<file path="src/rtl/approx_err_monitor_pkg.sv">
// Shared widths and FSM encoding for the approximate-adder error monitor.
package approx_err_monitor_pkg;
  localparam int OP_W  = 8;
  localparam int SUM_W = 9;
  localparam int CNT_W = 16;
  localparam int ACC_W = 24;

  typedef enum logic [1:0] {
    ST_IDLE = 2'd0,
    ST_RUN  = 2'd1,
    ST_DONE = 2'd2
  } state_e;
endpackage

</file>
<file path="src/rtl/approx_err_monitor_err_distance.sv">
// Combinational error distance between the exact sum a+b and an approximate sum.
module err_distance
  import approx_err_monitor_pkg::*;
(
  input  logic [OP_W-1:0]  a_i,
  input  logic [OP_W-1:0]  b_i,
  input  logic [SUM_W-1:0] approx_sum_i,
  output logic [SUM_W-1:0] ed_o,
  output logic             ne_o
);
  logic [SUM_W-1:0] exact;

  assign exact = {1'b0, a_i} + {1'b0, b_i};
  assign ed_o  = (exact >= approx_sum_i) ? (exact - approx_sum_i) : (approx_sum_i - exact);
  assign ne_o  = (exact != approx_sum_i);
endmodule

</file>
<file path="src/rtl/approx_err_monitor.sv">
// Windowed error statistics for an upstream approximate adder.
// Define APPROX_MAX_ED_EN to build the max error distance tracker.
module approx_err_monitor
  import approx_err_monitor_pkg::*;
(
  input  logic             clk,
  input  logic             rst,
  input  logic             start,
  input  logic [CNT_W-1:0] n_samples,
  input  logic             clear,
  input  logic             in_valid,
  output logic             in_ready,
  input  logic [OP_W-1:0]  a,
  input  logic [OP_W-1:0]  b,
  input  logic [SUM_W-1:0] approx_sum,
  output logic             busy,
  output logic             done,
  output logic [CNT_W-1:0] err_count,
  output logic [ACC_W-1:0] sum_ed,
  output logic [SUM_W-1:0] max_ed
);
  state_e           state_q, state_d;
  logic [CNT_W-1:0] n_q, n_d, cnt_q, cnt_d, err_q, err_d, cnt_inc;
  logic [ACC_W-1:0] sum_q, sum_d;
  logic [ACC_W:0]   sum_ext;
  logic [SUM_W-1:0] ed;
  logic             ne, accept;

  err_distance u_ed (
    .a_i          (a),
    .b_i          (b),
    .approx_sum_i (approx_sum),
    .ed_o         (ed),
    .ne_o         (ne)
  );

  // Handshake and status are pure state decodes, so no input reaches them combinationally.
  assign in_ready = (state_q == ST_RUN);
  assign busy     = (state_q == ST_RUN);
  assign done     = (state_q == ST_DONE);
  assign accept   = in_valid & in_ready;
  assign cnt_inc  = cnt_q + 16'd1;
  assign sum_ext  = {1'b0, sum_q} + {{(ACC_W+1-SUM_W){1'b0}}, ed};

  always_comb begin
    state_d = state_q;
    n_d     = n_q;
    cnt_d   = cnt_q;
    err_d   = err_q;
    sum_d   = sum_q;
    case (state_q)
      ST_IDLE: if (start) begin
        n_d     = n_samples;
        cnt_d   = '0;
        err_d   = '0;
        sum_d   = '0;
        state_d = (n_samples != '0) ? ST_RUN : ST_DONE;
      end
      ST_RUN: if (accept) begin
        cnt_d = cnt_inc;
        if (ne && (err_q != '1)) err_d = err_q + 16'd1;
        sum_d = sum_ext[ACC_W] ? '1 : sum_ext[ACC_W-1:0];
        if (cnt_inc == n_q) state_d = ST_DONE;
      end
      ST_DONE: if (clear) state_d = ST_IDLE;
      default: state_d = ST_IDLE;
    endcase
  end

  always_ff @(posedge clk or posedge rst) begin
    if (rst) begin
      state_q <= ST_IDLE;
      n_q     <= '0;
      cnt_q   <= '0;
      err_q   <= '0;
      sum_q   <= '0;
    end else begin
      state_q <= state_d;
      n_q     <= n_d;
      cnt_q   <= cnt_d;
      err_q   <= err_d;
      sum_q   <= sum_d;
    end
  end

  assign err_count = err_q;
  assign sum_ed    = sum_q;

`ifdef APPROX_MAX_ED_EN
  logic [SUM_W-1:0] max_q, max_d;
  logic             clr_acc;

  assign clr_acc = (state_q == ST_IDLE) && start;

  always_comb begin
    max_d = max_q;
    if (clr_acc) max_d = '0;
    else if (accept && (ed > max_q)) max_d = ed;
  end

  always_ff @(posedge clk or posedge rst) begin
    if (rst) max_q <= '0;
    else     max_q <= max_d;
  end

  assign max_ed = max_q;
`else
  assign max_ed = '0;
`endif
endmodule

</file>
<file path="config.mk">
export PLATFORM = asap7
export DESIGN_NAME = approx_err_monitor
export DESIGN_NICKNAME = d
export VERILOG_FILES = /design/src/rtl/approx_err_monitor_pkg.sv /design/src/rtl/approx_err_monitor_err_distance.sv /design/src/rtl/approx_err_monitor.sv
export SDC_FILE = /design/constraint.sdc
export NUM_CORES = 1
export LEC_CHECK = 0
export ABC_AREA = 1
export ABC_CLOCK_PERIOD_IN_PS = 535
export BUFFER_PORTS_ARGS = -buffer_cell BUFx4_ASAP7_75t_R
export CORE_MARGIN = 1.2
export CORE_UTILIZATION = 30
export CORNER = BC
export DETAILED_ROUTE_END_ITERATION = 7
export PLACE_DENSITY = 0.47
export SLEW_MARGIN = 20
export SYNTH_ARGS = -nofsm -noshare
export SYNTH_HDL_FRONTEND = slang
export SYNTH_SLANG_ARGS = --single-unit
export TNS_END_PERCENT = 30
</file>
<file path="constraint.sdc">
# times in ps, capacitances in fF
create_clock -name clk -period 535 [get_ports clk]
set_input_delay 26.75 -clock clk [delete_from_list [all_inputs] [get_ports clk]]
set_output_delay 26.75 -clock clk [all_outputs]
set_load 1 [all_outputs]
</file>
<file path="asap7_excerpts/config.mk">
# From asap7/config.mk (excerpt)
# The design's config.mk overrides what is set with ?=.
export DONT_USE_CELLS          = *x1p*_ASAP7* *xp*_ASAP7*
export DONT_USE_CELLS          += SDF* ICG*
export IO_PLACER_H             ?= M4
export IO_PLACER_V             ?= M5
export PLACE_DENSITY ?= 0.60
export MIN_ROUTING_LAYER       ?= M2
export MIN_CLK_ROUTING_LAYER   ?= M4
export MAX_ROUTING_LAYER       ?= M7
</file>
<file path="asap7_excerpts/tech.lef">
# From asap7/lef/asap7_tech_1x_201209.lef (excerpt)
LAYER M1
  TYPE ROUTING ;
  DIRECTION VERTICAL ;
  PITCH 0.036 ;
  WIDTH 0.018 ;
END M1
LAYER M2
  TYPE ROUTING ;
  DIRECTION HORIZONTAL ;
  WIDTH 0.018 ;
  PITCH 0.045 0.036 ;
END M2
LAYER M3
  TYPE ROUTING ;
  DIRECTION VERTICAL ;
  PITCH 0.036 ;
  WIDTH 0.018 ;
END M3
LAYER M4
  TYPE ROUTING ;
  DIRECTION HORIZONTAL ;
  PITCH 0.048 ;
  WIDTH 0.024 ;
END M4
LAYER M5
  TYPE ROUTING ;
  DIRECTION VERTICAL ;
  PITCH 0.048 ;
  WIDTH 0.024 ;
END M5
LAYER M6
  TYPE ROUTING ;
  DIRECTION HORIZONTAL ;
  PITCH 0.064 ;
  WIDTH 0.032 ;
END M6
LAYER M7
  TYPE ROUTING ;
  DIRECTION VERTICAL ;
  PITCH 0.064 ;
  WIDTH 0.032 ;
  TYPE ROUTING ;
  DIRECTION VERTICAL ;
END M7
# From asap7/lef/asap7sc7p5t_28_R_1x_220121a.lef (excerpt)
SITE asap7sc7p5t
  CLASS CORE ;
  SIZE 0.054 BY 0.270 ;
END asap7sc7p5t
</file>
<file path="asap7_excerpts/setRC.tcl">
# From asap7/setRC.tcl (excerpt)
# kohm/um and fF/um, for estimates until the routed wires are extracted.
set_layer_rc -layer M2 -resistance 4.62311E-02 -capacitance 1.84542E-01
set_layer_rc -layer M3 -resistance 3.63251E-02 -capacitance 1.53955E-01
set_layer_rc -layer M4 -resistance 2.03083E-02 -capacitance 1.89434E-01
set_layer_rc -layer M5 -resistance 1.93005E-02 -capacitance 1.71593E-01
set_layer_rc -layer M6 -resistance 1.18619E-02 -capacitance 1.76146E-01
set_layer_rc -layer M7 -resistance 1.25311E-02 -capacitance 1.47030E-01
set_wire_rc -signal -resistance 3.23151E-02 -capacitance 1.73323E-01
set_wire_rc -clock -resistance 5.13971E-02 -capacitance 1.44549E-01
</file>
<file path="asap7_excerpts/cells.lib">
/* Excerpt of the cell library that the flow read, with its values unchanged. It holds, for a
   selection of cell families, the type with the most total area after synthesis (run 1). It also
   covers part of the worst setup path after layout (run 1). Delay tables are given for some arcs of
   that path, cut to the rows and columns near its slews and loads. Where several tables fit an
   arc's edges, the slowest sets its delay; tables that set no delay on this path are left out.
   Units and nominal conditions, the same in each file, are given once. Everything else is left out.
   */
/* asap7/lib/NLDM/asap7sc7p5t_AO_RVT_FF_nldm_211120.lib.gz */
library (asap7sc7p5t_AO_RVT_FF_nldm_211120) {
  delay_model : table_lookup;
  capacitive_load_unit (1,ff);
  leakage_power_unit : "1pW";
  time_unit : "1ps";
  voltage_unit : "1V";
  input_threshold_pct_fall : 50;
  input_threshold_pct_rise : 50;
  nom_temperature : 0;
  nom_voltage : 0.77;
  output_threshold_pct_fall : 50;
  output_threshold_pct_rise : 50;
  slew_lower_threshold_pct_fall : 10;
  slew_lower_threshold_pct_rise : 10;
  slew_upper_threshold_pct_fall : 90;
  slew_upper_threshold_pct_rise : 90;
  operating_conditions (PVT_0P77V_0C) {
    process : 1;
    temperature : 0;
    voltage : 0.77;
  }
  lu_table_template (delay_template_7x7_x1) {
    variable_1 : input_net_transition;
    variable_2 : total_output_net_capacitance;
  }
  cell (AOI21x1_ASAP7_75t_R) {
    area : 0.11664;
    pin (Y) {
      direction : output;
      function : "(!A1 * !B) + (!A2 * !B)";
      timing () {
        related_pin : "A2";
        timing_sense : negative_unate;
        timing_type : combinational;
        cell_fall (delay_template_7x7_x1) {
          index_1 ("20, 40, 80");
          index_2 ("1.44, 2.88, 5.76");
          values ( \
            "10.0469, 13.3079, 19.2672", \
            "12.2812, 16.0728, 22.8223", \
            "15.0858, 19.9442, 28.0086" \
          );
        }
      }
    }
    pin (A1) {
      direction : input;
      capacitance : 1.23979;
      rise_capacitance : 1.22328;
      fall_capacitance : 1.23979;
    }
    pin (A2) {
      direction : input;
      capacitance : 1.08977;
      rise_capacitance : 1.08884;
      fall_capacitance : 1.08977;
    }
    pin (B) {
      direction : input;
      capacitance : 1.24162;
      rise_capacitance : 1.24162;
      fall_capacitance : 1.23913;
    }
  }
}
/* asap7/lib/NLDM/asap7sc7p5t_INVBUF_RVT_FF_nldm_220122.lib.gz */
library (asap7sc7p5t_INVBUF_RVT_FF_nldm_211120) {
  lu_table_template (delay_template_7x7_x1) {
    variable_1 : input_net_transition;
    variable_2 : total_output_net_capacitance;
  }
  cell (BUFx4_ASAP7_75t_R) {
    area : 0.10206;
    pin (Y) {
      direction : output;
      function : "A";
      timing () {
        related_pin : "A";
        timing_sense : positive_unate;
        timing_type : combinational;
        cell_rise (delay_template_7x7_x1) {
          index_1 ("5, 10, 20");
          index_2 ("2.88, 5.76, 11.52");
          values ( \
            "17.9418, 20.6091, 25.1072", \
            "19.4929, 22.2241, 26.7628", \
            "22.6094, 25.2545, 29.7397" \
          );
        }
      }
    }
    pin (A) {
      direction : input;
      capacitance : 0.581966;
      rise_capacitance : 0.581966;
      fall_capacitance : 0.581489;
    }
  }
  cell (INVx1_ASAP7_75t_R) {
    area : 0.04374;
    pin (Y) {
      direction : output;
      function : "!A";
      timing () {
        related_pin : "A";
        timing_sense : negative_unate;
        timing_type : combinational;
        cell_fall (delay_template_7x7_x1) {
          index_1 ("10, 20, 40");
          index_2 ("1.44, 2.88");
          values ( \
            "7.93671, 11.3697", \
            "10.1602, 14.3589", \
            "13.0167, 18.6943" \
          );
        }
      }
    }
    pin (A) {
      direction : input;
      capacitance : 0.683716;
      rise_capacitance : 0.683678;
      fall_capacitance : 0.683716;
    }
  }
}
/* asap7/lib/NLDM/asap7sc7p5t_OA_RVT_FF_nldm_211120.lib.gz */
library (asap7sc7p5t_OA_RVT_FF_nldm_211120) {
  lu_table_template (delay_template_7x7_x1) {
    variable_1 : input_net_transition;
    variable_2 : total_output_net_capacitance;
  }
  cell (OAI21x1_ASAP7_75t_R) {
    area : 0.11664;
    leakage_power () {
      value : 91.5746;
    }
    pin (Y) {
      direction : output;
      function : "(!A1 * !A2) + (!B)";
      timing () {
        related_pin : "A1";
        timing_sense : negative_unate;
        timing_type : combinational;
        cell_rise (delay_template_7x7_x1) {
          index_1 ("10, 20");
          index_2 ("1.44, 2.88, 5.76, 11.52");
          values ( \
            "11.0154, 14.7337, 22.0504, 36.7651", \
            "13.9745, 17.9575, 25.3339, 39.8842" \
          );
        }
      }
    }
    pin (A1) {
      direction : input;
      capacitance : 1.23921;
      rise_capacitance : 1.23921;
      fall_capacitance : 1.22492;
    }
    pin (A2) {
      direction : input;
      capacitance : 1.07892;
      rise_capacitance : 1.07761;
      fall_capacitance : 1.07892;
    }
    pin (B) {
      direction : input;
      capacitance : 1.37889;
      rise_capacitance : 1.37827;
      fall_capacitance : 1.37889;
    }
  }
}
/* asap7/lib/NLDM/asap7sc7p5t_SIMPLE_RVT_FF_nldm_211120.lib.gz */
library (asap7sc7p5t_SIMPLE_RVT_FF_nldm_250407) {
  lu_table_template (delay_template_7x7) {
    variable_1 : input_net_transition;
    variable_2 : total_output_net_capacitance;
  }
  cell (AND3x1_ASAP7_75t_R) {
    area : 0.08748;
    pin (Y) {
      direction : output;
      function : "(A * B * C)";
      timing () {
        related_pin : "A";
        timing_sense : positive_unate;
        timing_type : combinational;
        cell_rise (delay_template_7x7) {
          index_1 ("20, 40");
          index_2 ("2.88, 5.76, 11.52");
          values ( \
            "26.9087, 34.9106, 50.1874", \
            "30.4629, 38.6268, 53.9673" \
          );
        }
      }
    }
    pin (A) {
      direction : input;
      capacitance : 0.653322;
      rise_capacitance : 0.652422;
      fall_capacitance : 0.653322;
    }
    pin (B) {
      direction : input;
      capacitance : 0.612447;
      rise_capacitance : 0.612447;
      fall_capacitance : 0.601276;
    }
    pin (C) {
      direction : input;
      capacitance : 0.645417;
      rise_capacitance : 0.645417;
      fall_capacitance : 0.633478;
    }
  }
  cell (FAx1_ASAP7_75t_R) {
    area : 0.20412;
    pin (CON) {
      direction : output;
      function : "(!A * !B) + (!A * !CI) + (!B * !CI)";
    }
    pin (SN) {
      direction : output;
      function : "(A * B * !CI) + (A * !B * CI) + (!A * B * CI) + (!A * !B * !CI)";
      timing () {
        related_pin : "CON";
        timing_sense : negative_unate;
        timing_type : combinational_fall;
        when : "(A * B * !CI)";
        cell_fall (delay_template_7x7) {
          index_1 ("20, 40, 80, 160");
          index_2 ("0.72, 1.44, 2.88");
          values ( \
            "10.9948, 13.9784, 18.8342", \
            "13.8285, 17.8343, 24.2401", \
            "17.2182, 22.5335, 31.1232", \
            "21.0474, 28.0809, 39.5553" \
          );
        }
      }
    }
    pin (A) {
      direction : input;
      capacitance : 2.04328;
      rise_capacitance : 2.04328;
      fall_capacitance : 2.0414;
    }
    pin (B) {
      direction : input;
      capacitance : 2.24198;
      rise_capacitance : 2.23871;
      fall_capacitance : 2.24198;
    }
    pin (CI) {
      direction : input;
      capacitance : 1.65129;
      rise_capacitance : 1.64904;
      fall_capacitance : 1.65129;
    }
  }
  cell (NAND2x1_ASAP7_75t_R) {
    area : 0.08748;
    cell_leakage_power : 73.0228;
    leakage_power () {
      value : 73.0228;
    }
    pin (Y) {
      direction : output;
      function : "(!A) + (!B)";
    }
    pin (A) {
      direction : input;
      capacitance : 1.07898;
      rise_capacitance : 1.07898;
      fall_capacitance : 1.04531;
    }
    pin (B) {
      direction : input;
      capacitance : 1.08055;
      rise_capacitance : 1.07894;
      fall_capacitance : 1.08055;
    }
  }
  cell (XOR2x2_ASAP7_75t_R) {
    area : 0.16038;
    cell_leakage_power : 157.72;
    leakage_power () {
      value : 157.72;
    }
    pin (Y) {
      direction : output;
      function : "(A * !B) + (!A * B)";
    }
    pin (A) {
      direction : input;
      capacitance : 0.995826;
      rise_capacitance : 0.918719;
      fall_capacitance : 0.995826;
    }
    pin (B) {
      direction : input;
      capacitance : 1.08174;
      rise_capacitance : 1.08174;
      fall_capacitance : 1.0752;
    }
  }
}
/* asap7/lib/NLDM/asap7sc7p5t_SEQ_RVT_FF_nldm_220123.lib */
library (asap7sc7p5t_SEQ_RVT_FF_nldm_220123) {
  cell (DFFASRHQNx1_ASAP7_75t_R) {
    area : 0.37908;
    leakage_power () {
      value : 190.671;
    }
    pin (QN) {
      direction : output;
      function : "IQN";
    }
    pin (CLK) {
      direction : input;
      capacitance : 0.503152;
      rise_capacitance : 0.503152;
      fall_capacitance : 0.502958;
    }
    pin (D) {
      direction : input;
      capacitance : 0.623429;
      rise_capacitance : 0.623429;
      fall_capacitance : 0.620511;
    }
    pin (RESETN) {
      direction : input;
      capacitance : 0.802909;
      rise_capacitance : 0.802909;
      fall_capacitance : 0.800303;
    }
    pin (SETN) {
      direction : input;
      capacitance : 1.16446;
      rise_capacitance : 1.16211;
      fall_capacitance : 1.16446;
    }
    ff (IQN,IQNN) {
      clear : "!SETN";
      clocked_on : "CLK";
      next_state : "!D";
      preset : "!RESETN";
    }
  }
}
</file>
# ---- Word-level counts from Yosys, hierarchy flattened
# Cells that the tools add are included.
dict set report op_classes {
  n_eq_ne 10
  n_bitwise 1
  n_reduce_logical 8
  addsub 6
  muxes 17
  n_lt_le_gt_ge 1
}
# cell count
set ops {}
lappend ops {{2-to-1 mux 24 bit} 3}
lappend ops {{2-to-1 mux 16 bit} 4}
lappend ops {{one-hot mux 16 bit (2 select lines)} 2}
lappend ops {{one-hot mux 24 bit (2 select lines)} 1}
lappend ops {{adder 16 x 1 -> 16 bit (second input constant)} 2}
lappend ops {{adder 24 x 9 -> 25 bit} 1}
lappend ops {{subtractor 9 bit} 2}
lappend ops {{== test 16 bit} 1}
lappend ops {{!= test 16 bit (second input constant)} 1}
lappend ops {{nonzero test 16 bit} 1}
lappend ops {{2-to-1 mux 2 bit} 5}
lappend ops {{adder 8 x 8 -> 9 bit} 1}
lappend ops {{>= comparator 9 bit} 1}
lappend ops {{2-to-1 mux 9 bit} 1}
lappend ops {{!= test 9 bit} 1}
lappend ops {{AND reduction 4 bit} 2}
lappend ops {{!= test 2 x 1 -> 1 bit (second input constant)} 3}
lappend ops {{one-hot mux 2 bit (3 select lines)} 1}
lappend ops {{!= test 2 bit (second input constant)} 2}
lappend ops {{AND reduction 3 bit} 1}
lappend ops {{== test 2 x 1 -> 1 bit (second input constant)} 1}
lappend ops {{== test 2 bit (second input constant)} 1}
lappend ops {{logical NOT 2 bit} 1}
lappend ops {{AND reduction 2 bit} 1}
lappend ops {{other kinds (3)} 3}
dict set report word_totals {
  ff_bits 74
}

# ---- Logic depth before layout (Yosys ltp)
# Gate-level depths: netlist (run 1).
dict set report logic_depth {
  ltp_word 7
  mapped_depth 26
}

# ---- Cells and area by module
# Synthesis (run 1) repeated with hierarchy kept, for this count alone.
dict set report unflattened {
  hier_cells 941
  area_unflattened_um2 110.939
}
# mod cells_per_inst area_each_um2 n_inst seq_area_each_um2
set modules_own_cells {}
lappend modules_own_cells {approx_err_monitor 697 86.853 1 28.052}
lappend modules_own_cells {err_distance 244 24.086 1 0.000}

# ---- Worst setup path before layout (run 1)
# Ideal clock, no wire load.
dict set report synth_timing {
  path_kind {input to register}
  from {input b[1]}
  to {register sum_q[18] (netlist: sum_ed[18])}
  setup_slack_ps 46.2
  stages 25
  path_buffers 3
  t_arrival_ps 473.8
  required_ps 520.0
  cell_sequence {BUFx2 > INVx1 > FAx1 > INVx1 > NOR2x1 > AO21x1 > OAI21x1 > NOR2x1 > OAI21x1 > NOR3x1 > OAI21x1 > BUFx6f > NOR2x1 > AO21x1 > FAx1 > INVx1 > AOI21x1 > OAI21x1 > INVx2 > NAND3x1 > NAND2x2 > AND3x1 > BUFx6f > OAI21x1 > NAND2x2}
}
dict set report synth_via {
  elab_chain_len 7
}
# element line
set synth_rtl {}
lappend synth_rtl {{from (decl)} approx_err_monitor.sv:14} ;# input logic [OP_W-1:0] b,
lappend synth_rtl {{adder 8 x 8 -> 9 bit *} approx_err_monitor_err_distance.sv:13} ;# assign exact = {1'b0, a_i} + {1'b0, b_i};
lappend synth_rtl {{subtractor 9 bit or >= comparator 9 bit (tied branches)} approx_err_monitor_err_distance.sv:14} ;# assign ed_o = (exact >= approx_sum_i) ? (exact - approx_sum_i) : (approx_sum_i - exact);
lappend synth_rtl {{2-to-1 mux 9 bit *} approx_err_monitor_err_distance.sv:14}
lappend synth_rtl {{adder 24 x 9 -> 25 bit *} approx_err_monitor.sv:43} ;# assign sum_ext = {1'b0, sum_q} + {{(ACC_W+1-SUM_W){1'b0}}, ed};
lappend synth_rtl {{2-to-1 mux 24 bit *} approx_err_monitor.sv:62} ;# sum_d = sum_ext[ACC_W] ? '1 : sum_ext[ACC_W-1:0];
lappend synth_rtl {{2-to-1 mux 24 bit *} approx_err_monitor.sv:59} ;# ST_RUN: if (accept) begin
lappend synth_rtl {{one-hot mux 24 bit (2 select lines) *} approx_err_monitor.sv:51} ;# case (state_q)
lappend synth_rtl {{to (signal assigned)} approx_err_monitor.sv:82} ;# sum_q <= sum_d;
lappend synth_rtl {{to (decl)} approx_err_monitor.sv:24} ;# logic [ACC_W-1:0] sum_q, sum_d;
# Every way passes the cells marked *; elsewhere a longest branch is shown, timed or not. The select of a mux whose other input is x is not followed.
# A chain may end at the register's enable or synchronous reset.

# ---- Worst setup path in the final report (run 1)
dict set report layout_timing {
  from {input b[1]}
  to {register sum_q[22] (netlist: sum_ed[22])}
}
# The elaborated chain is that of the path after synthesis.

# ---- Use of the excerpt's cells after synthesis (run 1)
# cell count area_um2
set synth_cells_by_type {}
lappend synth_cells_by_type {DFFASRHQNx1 74 28.052}
lappend synth_cells_by_type {OAI21x1 77 8.981}
lappend synth_cells_by_type {NAND2x1 98 8.573}
lappend synth_cells_by_type {XOR2x2 53 8.500}
lappend synth_cells_by_type {AOI21x1 59 6.882}
lappend synth_cells_by_type {INVx1 134 5.861}
lappend synth_cells_by_type {AND3x1 28 2.449}
lappend synth_cells_by_type {FAx1 4 0.816}
lappend synth_cells_by_type {{types not in the excerpt (34)} 309 32.338}
lappend synth_cells_by_type {{all cells} 836 102.454}

# ---- Slew, load and delay along the final worst setup path (run 1)
# With extracted wires. A load is pins plus wire; the timer also models wire resistance, so a delay can differ from the table's value at that load.
dict set report layout_path_start {
  path_kind {input to register}
  input_arrival_ps 26.8
}
# cell pins edge_in_out wire_delay_in_ps input_transition_ps fanout output_load_fF arc_delay_ps
set layout_path_arcs {}
lappend layout_path_arcs {BUFx4 {A -> Y} {rise -> rise} 0.0 0.1 5 5.51 18.6}
lappend layout_path_arcs {INVx1 {A -> Y} {rise -> fall} 0.4 13.9 1 2.28 10.9}
lappend layout_path_arcs {FAx1 {B -> CON} {fall -> rise} 0.1 14.7 4 4.73 38.5}
lappend layout_path_arcs {FAx1 {CON -> SN} {rise -> fall} 0.0 69.2 1 0.85 17.2}
lappend layout_path_arcs {BUFx3 {A -> Y} {fall -> fall} 0.1 24.1 2 3.07 19.5}
lappend layout_path_arcs {INVx1 {A -> Y} {fall -> rise} 0.3 9.2 4 5.82 19.8}
lappend layout_path_arcs {NOR2x1 {B -> Y} {rise -> fall} 0.4 37.8 2 1.37 13.8}
lappend layout_path_arcs {AO21x1 {B -> Y} {fall -> fall} 0.1 15.7 1 1.14 18.6}
lappend layout_path_arcs {OAI21x1 {A2 -> Y} {fall -> rise} 0.1 9.4 2 2.40 12.9}
lappend layout_path_arcs {NOR2x1 {B -> Y} {rise -> fall} 0.2 21.5 1 1.42 11.5}
lappend layout_path_arcs {OAI21x1 {A1 -> Y} {fall -> rise} 0.1 13.5 3 3.51 17.3}
lappend layout_path_arcs {INVx1 {A -> Y} {rise -> fall} 0.5 26.8 1 2.10 13.2}
lappend layout_path_arcs {NAND2x2 {A -> Y} {fall -> rise} 0.2 17.0 4 4.90 16.4}
lappend layout_path_arcs {AOI21x1 {A1 -> Y} {rise -> fall} 0.2 21.3 8 11.05 30.9}
lappend layout_path_arcs {NAND2x1 {A -> Y} {fall -> rise} 2.0 57.2 1 1.20 21.4}
lappend layout_path_arcs {AOI21x1 {A2 -> Y} {rise -> fall} 0.1 22.5 4 5.15 18.0}
lappend layout_path_arcs {XOR2x2 {A -> Y} {fall -> fall} 0.9 29.7 2 2.76 28.4}
lappend layout_path_arcs {NOR3x1 {A -> Y} {fall -> rise} 0.2 12.5 3 3.67 16.5}
lappend layout_path_arcs {AOI21x1 {A1 -> Y} {rise -> fall} 0.3 31.7 2 3.52 19.0}
lappend layout_path_arcs {NAND2x2 {B -> Y} {fall -> rise} 0.3 25.2 6 6.14 19.0}
lappend layout_path_arcs {AND3x1 {A -> Y} {rise -> rise} 1.0 26.7 6 8.88 44.1}
lappend layout_path_arcs {OAI21x1 {A1 -> Y} {rise -> fall} 0.7 58.9 1 2.39 15.4}
lappend layout_path_arcs {NAND2x2 {B -> Y} {fall -> rise} 0.2 28.8 1 0.68 10.0}
dict set report layout_path_end {
  t_arrival_ps 485.9
  required_ps 568.0
  setup_slack_ps 82.1
}

==> impl_metrics.tcl, run 1 <==
set metrics [dict create \
    finalNetCount 1055 \
    tritoncts_clock_tree "built" \
    starting_density_of_the_core 0.308 \
    fp.dieW_um 20.9 \
    detailroute.wirelength.m4_um 125 \
    syn-instance-count 836 \
    fp.dieArea_um2 436 \
    antenna_cells_inserted 0 \
    synth_most_common_cell "INVx1_ASAP7_75t_R" \
    clk_path_buf_depth 2 \
    seq_area_frac_synth 0.274 \
    cts_num_sinks 74 \
    layout_worst_path_cycle_share 0.847 \
    tightest_slew_ps 143 \
    filler_instances 1755 \
    detail_route.drc_violations 0 \
    post_synthesis_cell_type_count 42 \
    fin_worst_hold_slack_ps 5.64 \
    largest_cells_by_area_after_synthesis "DFFASRHQNx1_ASAP7_75t_R, OAI21x1_ASAP7_75t_R, NAND2x1_ASAP7_75t_R" \
    grt_start_max_net_pins 56 \
    final_worst_path_period_need_ps 453 \
    grt_use_total 0.0627 \
    vias_per_std_cell 6.35 \
    m2_length_um 907 \
    postRouteAntennaNets 0 \
    drtIter0Drc 117 \
    critPathMaxFanout 8 \
    ios 98 \
    post-synth-top-area-cell "DFFASRHQNx1_ASAP7_75t_R" \
    r2r-start "err_count[0]" \
    crit_path_start_kind "input port" \
    synth_top_area_share 0.274 \
    place.gp.congestion 0.542 \
    maxClockFrequency_ghz 2.21 \
    first_global_vias 6954 \
    vias 7266 \
    endpoint_kind "flip-flop" \
    crit_arrival_ps 486 \
    num_rows 67 \
    route.top_layer_used "M5" \
    total_power_mw 1.10 \
    finalMaxSlewViolations 0 \
    crit-reg2reg-capture "err_count[5]" \
    power_leakage_nw 67.2 \
    yosys-top-cells-count "INVx1_ASAP7_75t_R, NAND2x1_ASAP7_75t_R, NOR2x1_ASAP7_75t_R, OAI21x1_ASAP7_75t_R, DFFASRHQNx1_ASAP7_75t_R" \
    routed-wl-m3_mm 1.09 \
    finalInstanceArea_um2 120 \
    cts_buffers 9 \
    grt_setup_unrepaired "no" \
    drive_above_1_share 0.250 \
    synth_async_sr_flop_share 1.00 \
    power_per_cell_area_mw_per_mm2 9190 \
    outcome "finished, final reports clean" \
    report.final.setup_viol 0 \
    hold_viol_final 0 \
    crit_type "input port to flip-flop" \
    post_dr_wirelength_cell_um 1.91 \
    worst_slew_margin_rel 0.555 \
    synth_ff_type "DFFASRHQNx1_ASAP7_75t_R" \
    worst-endpoint-required_ps 568 \
    maximum_level_of_the_cts_h_tree 3 \
    wirelength_mm 2.19 \
    drv.max_cap_violation_count 0 \
    postPlaceCellArea_um2 117 \
    cts_root_buffer "BUFx4_ASAP7_75t_R" \
    hold_wc_path_type "input port to async pin" \
    avgSynthCellArea_um2 0.123 \
    yosys_register_bits 74 \
    port-buffer-count 88 \
    die_height_um 20.9 \
    core_area_um2 333 \
    clkTransAtPathRegs_ps 23 \
    clock_latency_ps 49 \
    post-dp-hpwl_mm 1.78 \
    syn-cell-area_um2 102 \
    worst-r2r-cell-count 14 \
    ff2ff_setup_slack_ps 161 \
    syn2layout_area_growth_pct 16.8 \
    grt_first_pass_wirelength_mm 3.53 \
    synth-warning-count 1 \
    global_route.overflow_total 0 \
    totalNegativeSetupSlack_ps 0 \
    dr.pass1.iters 4 \
    irDropWorstVdd_uv 2180 \
    fin_skew_ps 4.31 \
]
## flip-flops by register name, indices dropped and copies added, names as in the netlist
register   count
cnt_q         16
err_count     16
n_q           16
state_q        2
sum_ed        24
## logic make-up after synthesis
kind of cell / count (synthesis) / synth area share
and+or+nand+nor: 295 / 0.283
other: 2 / 0.000854
xor gates and xnor gates: 65 / 0.102
AOI/OAI and AO/OA: 219 / 0.241
adders and majority gates: 5 / 0.00925
DFF: 74 / 0.274
buffers and inverters: 176 / 0.0904
## final cells by class
cell class / count / area (um^2) / share of cell area
repair buffers: 112 / 10.8 / 0.0905
multi-input cells: 584 / 65.1 / 0.544
well taps: 134 / 3.91 / 0.0327
clock buffers: 11 / 1.22 / 0.0102
inverters: 141 / 6.30 / 0.0526
flip-flops and latches: 74 / 28.1 / 0.234
tie cells: 83 / 3.63 / 0.0303
clock inverters: 5 / 0.642 / 0.00536
## stage by stage
step / cells / utilization / setup slack, ps
6_report: 1144 / 0.359 / 82.1
5_1_grt: 1144 / 0.359 / 60.5
3_5_place_dp: 1111 / 0.350 / 32.2
2_1_floorplan: 917 / - / 46.2
3_3_place_gp: 1111 / 0.350 / 38.2
4_1_cts: 1144 / 0.359 / 83.0
## timing repair
action | 4_1_cts | 5_1_grt
hold buffers | 17 | 0
gates resized for setup | 0 | 0
setup buffers | 0 | 0
endpoints found under the hold margin | 35 | 0
## how the worst max path moves through the flow
stage	from	to	slack, ps	cells after the start
finish	b[1]	sum_ed[22]	82	22
global route	b[0]	sum_ed[13]	61	22
CTS	b[1]	sum_ed[13]	83	22
detailed placement	b[1]	sum_ed[18]	32	22
global placement	b[1]	sum_ed[13]	38	24
floorplan	b[1]	sum_ed[18]	46	25
## layer usage
| metal | GRT usage | vias up |
|---|---|---|
| M7 | 0 | - |
| M6 | 0 | 0 |
| M5 | 0.0152 | 0 |
| M4 | 0.0162 | 70 |
| M3 | 0.129 | 224 |
| M2 | 0.143 | 4042 |
| M1 | - | 2930 |
## power by group
part           internal (mW)  switching, mW  leakage, nW
sequential             0.217         0.0404         8.41
clock                 0.0614         0.0833         1.28
combinational          0.315          0.383         57.5
## cells in the final DEF, fill, tap and decap left out, types with 7 or more instances in the layout
cell,netlist,layout
AND3x1_ASAP7_75t_R,28,28
NAND2x1_ASAP7_75t_R,98,98
TIELOx1_ASAP7_75t_R,1,9
NAND2x2_ASAP7_75t_R,12,12
XNOR2x2_ASAP7_75t_R,10,10
INVx2_ASAP7_75t_R,6,7
BUFx3_ASAP7_75t_R,3,7
AO21x1_ASAP7_75t_R,47,47
OA21x2_ASAP7_75t_R,11,11
NAND3x1_ASAP7_75t_R,15,15
AND2x2_ASAP7_75t_R,21,21
TIEHIx1_ASAP7_75t_R,1,74
DFFASRHQNx1_ASAP7_75t_R,74,74
OR4x1_ASAP7_75t_R,11,11
BUFx2_ASAP7_75t_R,26,18
NOR3x1_ASAP7_75t_R,9,9
AOI21x1_ASAP7_75t_R,59,59
XOR2x2_ASAP7_75t_R,53,53
INVx1_ASAP7_75t_R,134,133
OAI21x1_ASAP7_75t_R,77,77
NOR2x1_ASAP7_75t_R,81,81
AO22x1_ASAP7_75t_R,12,12
BUFx4_ASAP7_75t_R,0,97
## critical path, stage by stage
cell and delay, ps:
BUFx4_ASAP7_75t_R 19, INVx1_ASAP7_75t_R 11, FAx1_ASAP7_75t_R 56, BUFx3_ASAP7_75t_R 20
INVx1_ASAP7_75t_R 20, NOR2x1_ASAP7_75t_R 14, AO21x1_ASAP7_75t_R 19, OAI21x1_ASAP7_75t_R 13
NOR2x1_ASAP7_75t_R 12, OAI21x1_ASAP7_75t_R 17, INVx1_ASAP7_75t_R 13, NAND2x2_ASAP7_75t_R 16
AOI21x1_ASAP7_75t_R 31, NAND2x1_ASAP7_75t_R 21, AOI21x1_ASAP7_75t_R 18, XOR2x2_ASAP7_75t_R 28
NOR3x1_ASAP7_75t_R 16, AOI21x1_ASAP7_75t_R 19, NAND2x2_ASAP7_75t_R 19, AND3x1_ASAP7_75t_R 44
OAI21x1_ASAP7_75t_R 15, NAND2x2_ASAP7_75t_R 10
(Power assumes the default switching activity.)
==> run 2: changes to the inputs <==
- ABC_CLOCK_PERIOD_IN_PS: 535 -> 450
- clock period: 535 -> 450 ps (I/O delays scaled with it)
==> run 2 against run 1 <==
  * Clock skew rose by 0.70 ps
  * Clock power rose by 7%
  * Sequential power rose by 19%
  * Total power rose by 19%
  * Via count rose by 0.99%
  * First-iteration DRC count fell by 9.4%
  * Worst setup slack got worse by 34 ps
  * Critical path depth rose by 1
  * Hold slack got worse by 2.9 ps
  * Flip-flop and latch count did not move
  * Critical path type unchanged
  * Critical endpoint is now sum_ed[13]
==> impl_metrics.tcl, run 2 (synthesis gave the netlist of run 1 again) <==
set metrics [dict create \
    outcome "finished, final reports clean" \
    finalNetCount 1082 \
    detail_route.drc_violations 0 \
    num_rows 67 \
    maximum_level_of_the_cts_h_tree 3 \
    placement.setup.worst_slack_ps -5.29 \
    crit_path_cell_trace "BUFx4 > NAND2x1 > FAx1 > INVx1 > NOR2x1 > AO21x1 > OAI21x1 > NOR2x1 > OAI21x1 > INVx1 > NAND2x2 > AOI21x1 > BUFx3 > NOR2x1 > OAI21x1 > NAND2x2 > OAI21x1 > OAI21x1 > AOI21x1 > NAND2x2 > AND3x1 > OAI21x1 > NAND2x2" \
    first_global_vias 6975 \
    clock_latency_ps 50 \
    global_route.overflow_total 0 \
    crit_type "input port to flip-flop" \
    syn2layout_area_growth_pct 19.0 \
    tightest_slew_ps 205 \
    ios 98 \
    wirelength_mm 2.18 \
    grt_start_max_net_pins 55 \
    hold_wc_path_type "input port to flip-flop" \
    irDropWorstVdd_uv 2370 \
    totalNegativeSetupSlack_ps 0 \
    critPathMaxFanout 6 \
    grt_use_total 0.0615 \
    largest_reg_flops 24 \
    post_dr_wirelength_cell_um 1.86 \
    tritoncts_clock_tree "built" \
    m2_length_um 908 \
    die_height_um 20.9 \
    post_cts.resized_instances 0 \
    fp.dieArea_um2 436 \
    clk_path_buf_depth 2 \
    drv.max_cap_violation_count 0 \
    starting_density_of_the_core 0.308 \
    layout_worst_path_cycle_share 0.892 \
    report.final.setup_viol 0 \
    worst_slack_setup_final_ps 48.4 \
    endpoint_kind "flip-flop" \
    worst_slew_margin_rel 0.358 \
    routed-wl-m3_mm 1.07 \
    finalMaxSlewViolations 0 \
    crit_arrival_ps 434 \
    dr.pass1.iters 4 \
    drtIter0Drc 106 \
    power_per_cell_area_mw_per_mm2 10800 \
    place.gp.congestion 0.562 \
    core_area_um2 333 \
    timing.critical_path.slowest_stage_cell "FAx1_ASAP7_75t_R" \
    crit_path_largest_cell_delay_ps 43 \
    post_cts_repair_setup_buffers 0 \
    detailroute.wirelength.m4_um 126 \
    maxClockFrequency_ghz 2.49 \
    layout.cells.most_common_list "INVx1_ASAP7_75t_R, NAND2x1_ASAP7_75t_R, BUFx4_ASAP7_75t_R" \
    grt_first_pass_wirelength_mm 3.48 \
    grt_setup_unrepaired "no" \
    final_worst_path_period_need_ps 402 \
    drive_above_1_share 0.272 \
    worst-endpoint-required_ps 483 \
    clkTransAtPathRegs_ps 21 \
    vias_per_std_cell 6.27 \
    fp.dieW_um 20.9 \
    critical-path-top-cell-by-count "OAI21x1_ASAP7_75t_R" \
    post-route-util 0.366 \
    placedCellCount 1129 \
    crit_path_start_kind "input port" \
    finalInstanceArea_um2 122 \
    fin_skew_ps 5.02 \
    power_leakage_nw 69.1 \
    cts_root_buffer "BUFx4_ASAP7_75t_R" \
    cts_buffers 9 \
    postPlaceCellArea_um2 118 \
    port-buffer-count 88 \
    layout.cells.most_common "INVx1_ASAP7_75t_R" \
    postRouteAntennaNets 0 \
    cts_hold_repair.buffers 18 \
    finalNonFillerCells 1170 \
    post-dp-hpwl_mm 1.77 \
    vias 7338 \
    cts_num_sinks 74 \
    hold_viol_final 0 \
    antenna_cells_inserted 0 \
]
==> run 2: cell types whose count changed in the layout (fill, tap and decap cells not counted) <==
cell                 previous run  this run
INVx3_ASAP7_75t_R               4         6
NOR2x2_ASAP7_75t_R              4         5
INVx5_ASAP7_75t_R               1         2
INVx1_ASAP7_75t_R             133       131
BUFx2_ASAP7_75t_R              18        26
BUFx3_ASAP7_75t_R               7        25
NAND3x1_ASAP7_75t_R            15        14
NAND3x2_ASAP7_75t_R             0         1
NOR2x1_ASAP7_75t_R             81        80
BUFx12_ASAP7_75t_R              1         0
==> run 2: final cells by class <==
cell class / count / area [um^2]
clock buffer: 9 / 0.919
clock inverter: 6 / 0.714
fill: 1755 / 211
inverter: 141 / 6.39
multi-input combinational: 584 / 65.2
sequential: 74 / 28.1
tap: 134 / 3.91
tie: 83 / 3.63
timing repair buffer: 139 / 13.1
==> run 2: per-stage QoR <==
step                      total power, mW  hold slack, ps
after detailed placement             1.17            38.8
final                                1.31            2.78
after floorplan                      1.01            25.4
after global placement               1.17            39.1
after CTS                            1.33          0.0367
after global routing                 1.37           0.382
==> run 2: worst paths after layout <==
path	slack [ps]	to	start	cells after the start
min in group asynchronous	18	sum_ed[1]	rst	2
hold / removal	3	n_q[11]	n_samples[11]	3
setup / recovery	48	sum_ed[13]	a[0]	23
max in group asynchronous	359	cnt_q[15]	rst	3
hold reg to reg	39	err_count[6]	err_count[6]	1
setup reg to reg	87	err_count[5]	err_count[0]	14
==> run 2: metal layers <==
layer	track usage	part of all wire
M6	0	0
M5	0.0148	0.035
M4	0.0180	0.058
M2	0.141	0.42
M7	0	0
M3	0.125	0.49
==> run 2: report_power, final <==
group	internal (mW)	leakage [nW]	switching, mW	total (mW)
Sequential	0.259	8.41	0.0475	0.306
Clock	0.0564	1.06	0.0981	0.155
Combinational	0.391	59.7	0.462	0.853
Total	0.706	69.1	0.608	1.31
==> run 2: worst max-delay path, delay by kind of cell <==
kind | cells | cell delay (ps)
AOI/OAI and AO/OA | 9 | 149
and+or+nand+nor | 9 | 138
adders and majority gates | 1 | 43
buffers and inverters | 4 | 75
==> run 3: changes to the inputs <==
--- a/config.mk
+++ b/config.mk
@@ -12,4 +12,5 @@
 export CORE_UTILIZATION = 30
 export CORNER = BC
+export CTS_CLUSTER_SIZE = 20
 export DETAILED_ROUTE_END_ITERATION = 7
 export PLACE_DENSITY = 0.47
==> constraint.sdc (replaced) <==
# times in ps, capacitances in fF
create_clock -name clk -period 450 [get_ports clk]
set_input_delay 67.5 -clock clk [delete_from_list [all_inputs] [get_ports clk]]
set_output_delay 67.5 -clock clk [all_outputs]
set_load 1 [all_outputs]
==> run 3 against run 2 <==
  * Via count grew 4.0%
  * First-iteration DRC count grew 13%
  * Total power grew 12%
  * Highest routed layer unchanged
  * Critical endpoint is now sum_ed[15]
  * Maximum frequency shrank 6.1%
  * Utilization grew 2.4 points
  * Sequential power is essentially flat
  * Flip-flop and latch count is the same
  * Cell area grew 6.5%
  * Clock-buffer cell count grew 1
  * Critical path depth grew 1
  * Hold slack gained 32 ps
  * Clock skew shrank 0.93 ps
==> impl_metrics.tcl, run 3 (synthesis gave the netlist of run 1 again) <==
set metrics [dict create \
    outcome "finished, final reports clean" \
    power_per_cell_area_mw_per_mm2 11400 \
    grt_first_pass_wirelength_mm 3.60 \
    drv.max_cap_violation_count 0 \
    grt_start_max_net_pins 56 \
    critPathMaxFanout 7 \
    crit_end "sum_ed[15]" \
    filler_instances 1770 \
    wirelength_mm 2.22 \
    finalNonFillerCells 1249 \
    power.switching_fraction 0.431 \
    cts_hold_repair.buffers 0 \
    maxClockFrequency_ghz 2.34 \
    report.final.setup_viol 0 \
    first_global_vias 7259 \
    die_height_um 20.9 \
    post_dr_wirelength_cell_um 1.78 \
    layout.cells.most_common "INVx1_ASAP7_75t_R" \
    tritoncts_clock_tree "built" \
    worst-endpoint-required_ps 484 \
    layout_worst_path_cycle_share 0.951 \
    post_cts.resized_instances 0 \
    num_rows 67 \
    detail_route.drc_violations 0 \
    crit_arrival_ps 462 \
    clk_path_buf_depth 2 \
    ios 98 \
    global_route.overflow_total 0 \
    final_worst_path_period_need_ps 428 \
    area_of_combinational_cells_with_multiple_inputs_um2 65.2 \
    hold_wc_path_type "input port to flip-flop" \
    drive_above_1_share 0.324 \
    clkTransAtPathRegs_ps 20 \
    endpoint_kind "flip-flop" \
    crit_path_start_kind "input port" \
    post_cts_repair_setup_buffers 0 \
    grt_use_total 0.0637 \
    totalNegativeSetupSlack_ps 0 \
    hold_depth 2 \
    crit_type "input port to flip-flop" \
    finalInstanceArea_um2 130 \
    p_sw_mw 0.638 \
    starting_density_of_the_core 0.308 \
    power.clock.fraction 0.114 \
    core_area_um2 333 \
    ff2ff_setup_slack_ps 98 \
    crit-reg2reg-capture "err_count[8]" \
    port-buffer-count 88 \
    fin_skew_ps 4.08 \
    antenna_cells_inserted 0 \
    finalMaxSlewViolations 0 \
    dr.pass1.iters 4 \
    seq_power_share 0.208 \
    r2r-start "err_count[0]" \
    timing.critical_path.from "a[0]" \
    total_power_mw 1.48 \
    fp.dieW_um 20.9 \
    tightest_slew_ps 206 \
    fp.dieArea_um2 436 \
    place.gp.congestion 0.532 \
    syn2layout_area_growth_pct 26.7 \
    largest_reg_flops 24 \
    post-dp-hpwl_mm 1.85 \
    postRouteAntennaNets 0 \
    power_leakage_nw 77.3 \
    cts_root_buffer "BUFx4_ASAP7_75t_R" \
    vias 7635 \
    postPlaceCellArea_um2 128 \
    combPwrFrac 0.678 \
    sequential_cell_area_um2 28.1 \
    hold_viol_final 0 \
    finalNetCount 1161 \
    layout.cells.most_common_list "INVx1_ASAP7_75t_R, BUFx3_ASAP7_75t_R, NAND2x1_ASAP7_75t_R" \
    worst_slew_margin_rel 0.357 \
    p_int_mw 0.840 \
    irDropWorstVdd_uv 2580 \
    maximum_level_of_the_cts_h_tree 3 \
    cts_num_sinks 74 \
    cts_buffers 9 \
    clock_latency_ps 49 \
    vias_per_std_cell 6.11 \
    grt_setup_unrepaired "no" \
    placedCellCount 1234 \
    worst-r2r-cell-count 15 \
    drtIter0Drc 120 \
]
==> run 3: cell types whose count changed in the layout (fill, tap and decap cells not counted), sizes merged <==
cell	previous run	this run
BUF	148	228
INV	146	145
==> run 3: worst min-delay path by stage <==
stage | to | slack, ps | start
final | n_q[6] | 35 | n_samples[6]
after global routing | n_q[6] | 31 | n_samples[6]
after CTS | n_q[6] | 33 | n_samples[6]
after detailed placement | err_count[6] | 40 | err_count[6]
after global placement | err_count[6] | 39 | err_count[6]
after floorplan | sum_ed[4] | 37 | sum_ed[4]
==> run 3: power by group through the flow <==
stage,registers (mW),clock network (mW),logic (mW)
after floorplan,0.304,0,0.706
after global placement,0.314,0,1.01
after detailed placement,0.313,0,1.01
after CTS,0.308,0.173,1.01
after global routing,0.311,0.180,1.06
final,0.307,0.169,1.00
==> run 3: through the flow <==
stage	setup slack, ps	hold WS [ps]	util
after floorplan	-58.3	36.9	-
after global placement	-24.3	39.2	0.384
after detailed placement	-29.8	39.7	0.384
after CTS	21.4	32.8	0.390
after global routing	4.75	30.7	0.390
final	22.2	34.6	0.390
==> run 3: final cells by class <==
| type | count | area share |
|---|---|---|
| repair buffers | 218 | 0.160 |
| inverters | 141 | 0.0492 |
| well taps | 134 | 0.0301 |
| clock inverters | 5 | 0.00505 |
| multi-input cells | 584 | 0.502 |
| flip-flops and latches | 74 | 0.216 |
| clock buffers | 10 | 0.00887 |
| tie cells | 83 | 0.0280 |
==> run 3: metal layers <==
layer / vias up / routed length (um) / global-route usage
M3: 229 / 1100 / 0.132
M4: 70 / 143 / 0.0201
M7: - / 0 / 0
M1: 3140 / - / -
M6: 0 / 0 / 0
M5: 0 / 71 / 0.0162
M2: 4196 / 905 / 0.141
==> run 3: critical path, cell delays in order <==
cell and delay (ps):
BUFx4_ASAP7_75t_R 17, NAND2x1_ASAP7_75t_R 14, FAx1_ASAP7_75t_R 43, INVx1_ASAP7_75t_R 21
NOR2x1_ASAP7_75t_R 14, AO21x1_ASAP7_75t_R 19, OAI21x1_ASAP7_75t_R 12, NOR2x1_ASAP7_75t_R 10
OAI21x1_ASAP7_75t_R 16, NOR3x1_ASAP7_75t_R 13, OAI21x1_ASAP7_75t_R 13, BUFx6f_ASAP7_75t_R 17
NOR2x2_ASAP7_75t_R 8, AO21x1_ASAP7_75t_R 19, FAx1_ASAP7_75t_R 16, INVx1_ASAP7_75t_R 13
AOI21x1_ASAP7_75t_R 15, OAI21x1_ASAP7_75t_R 15, OAI21x1_ASAP7_75t_R 19, NAND2x1_ASAP7_75t_R 14
AOI21x1_ASAP7_75t_R 14, XOR2x2_ASAP7_75t_R 28, OAI21x1_ASAP7_75t_R 10, NAND2x2_ASAP7_75t_R 10
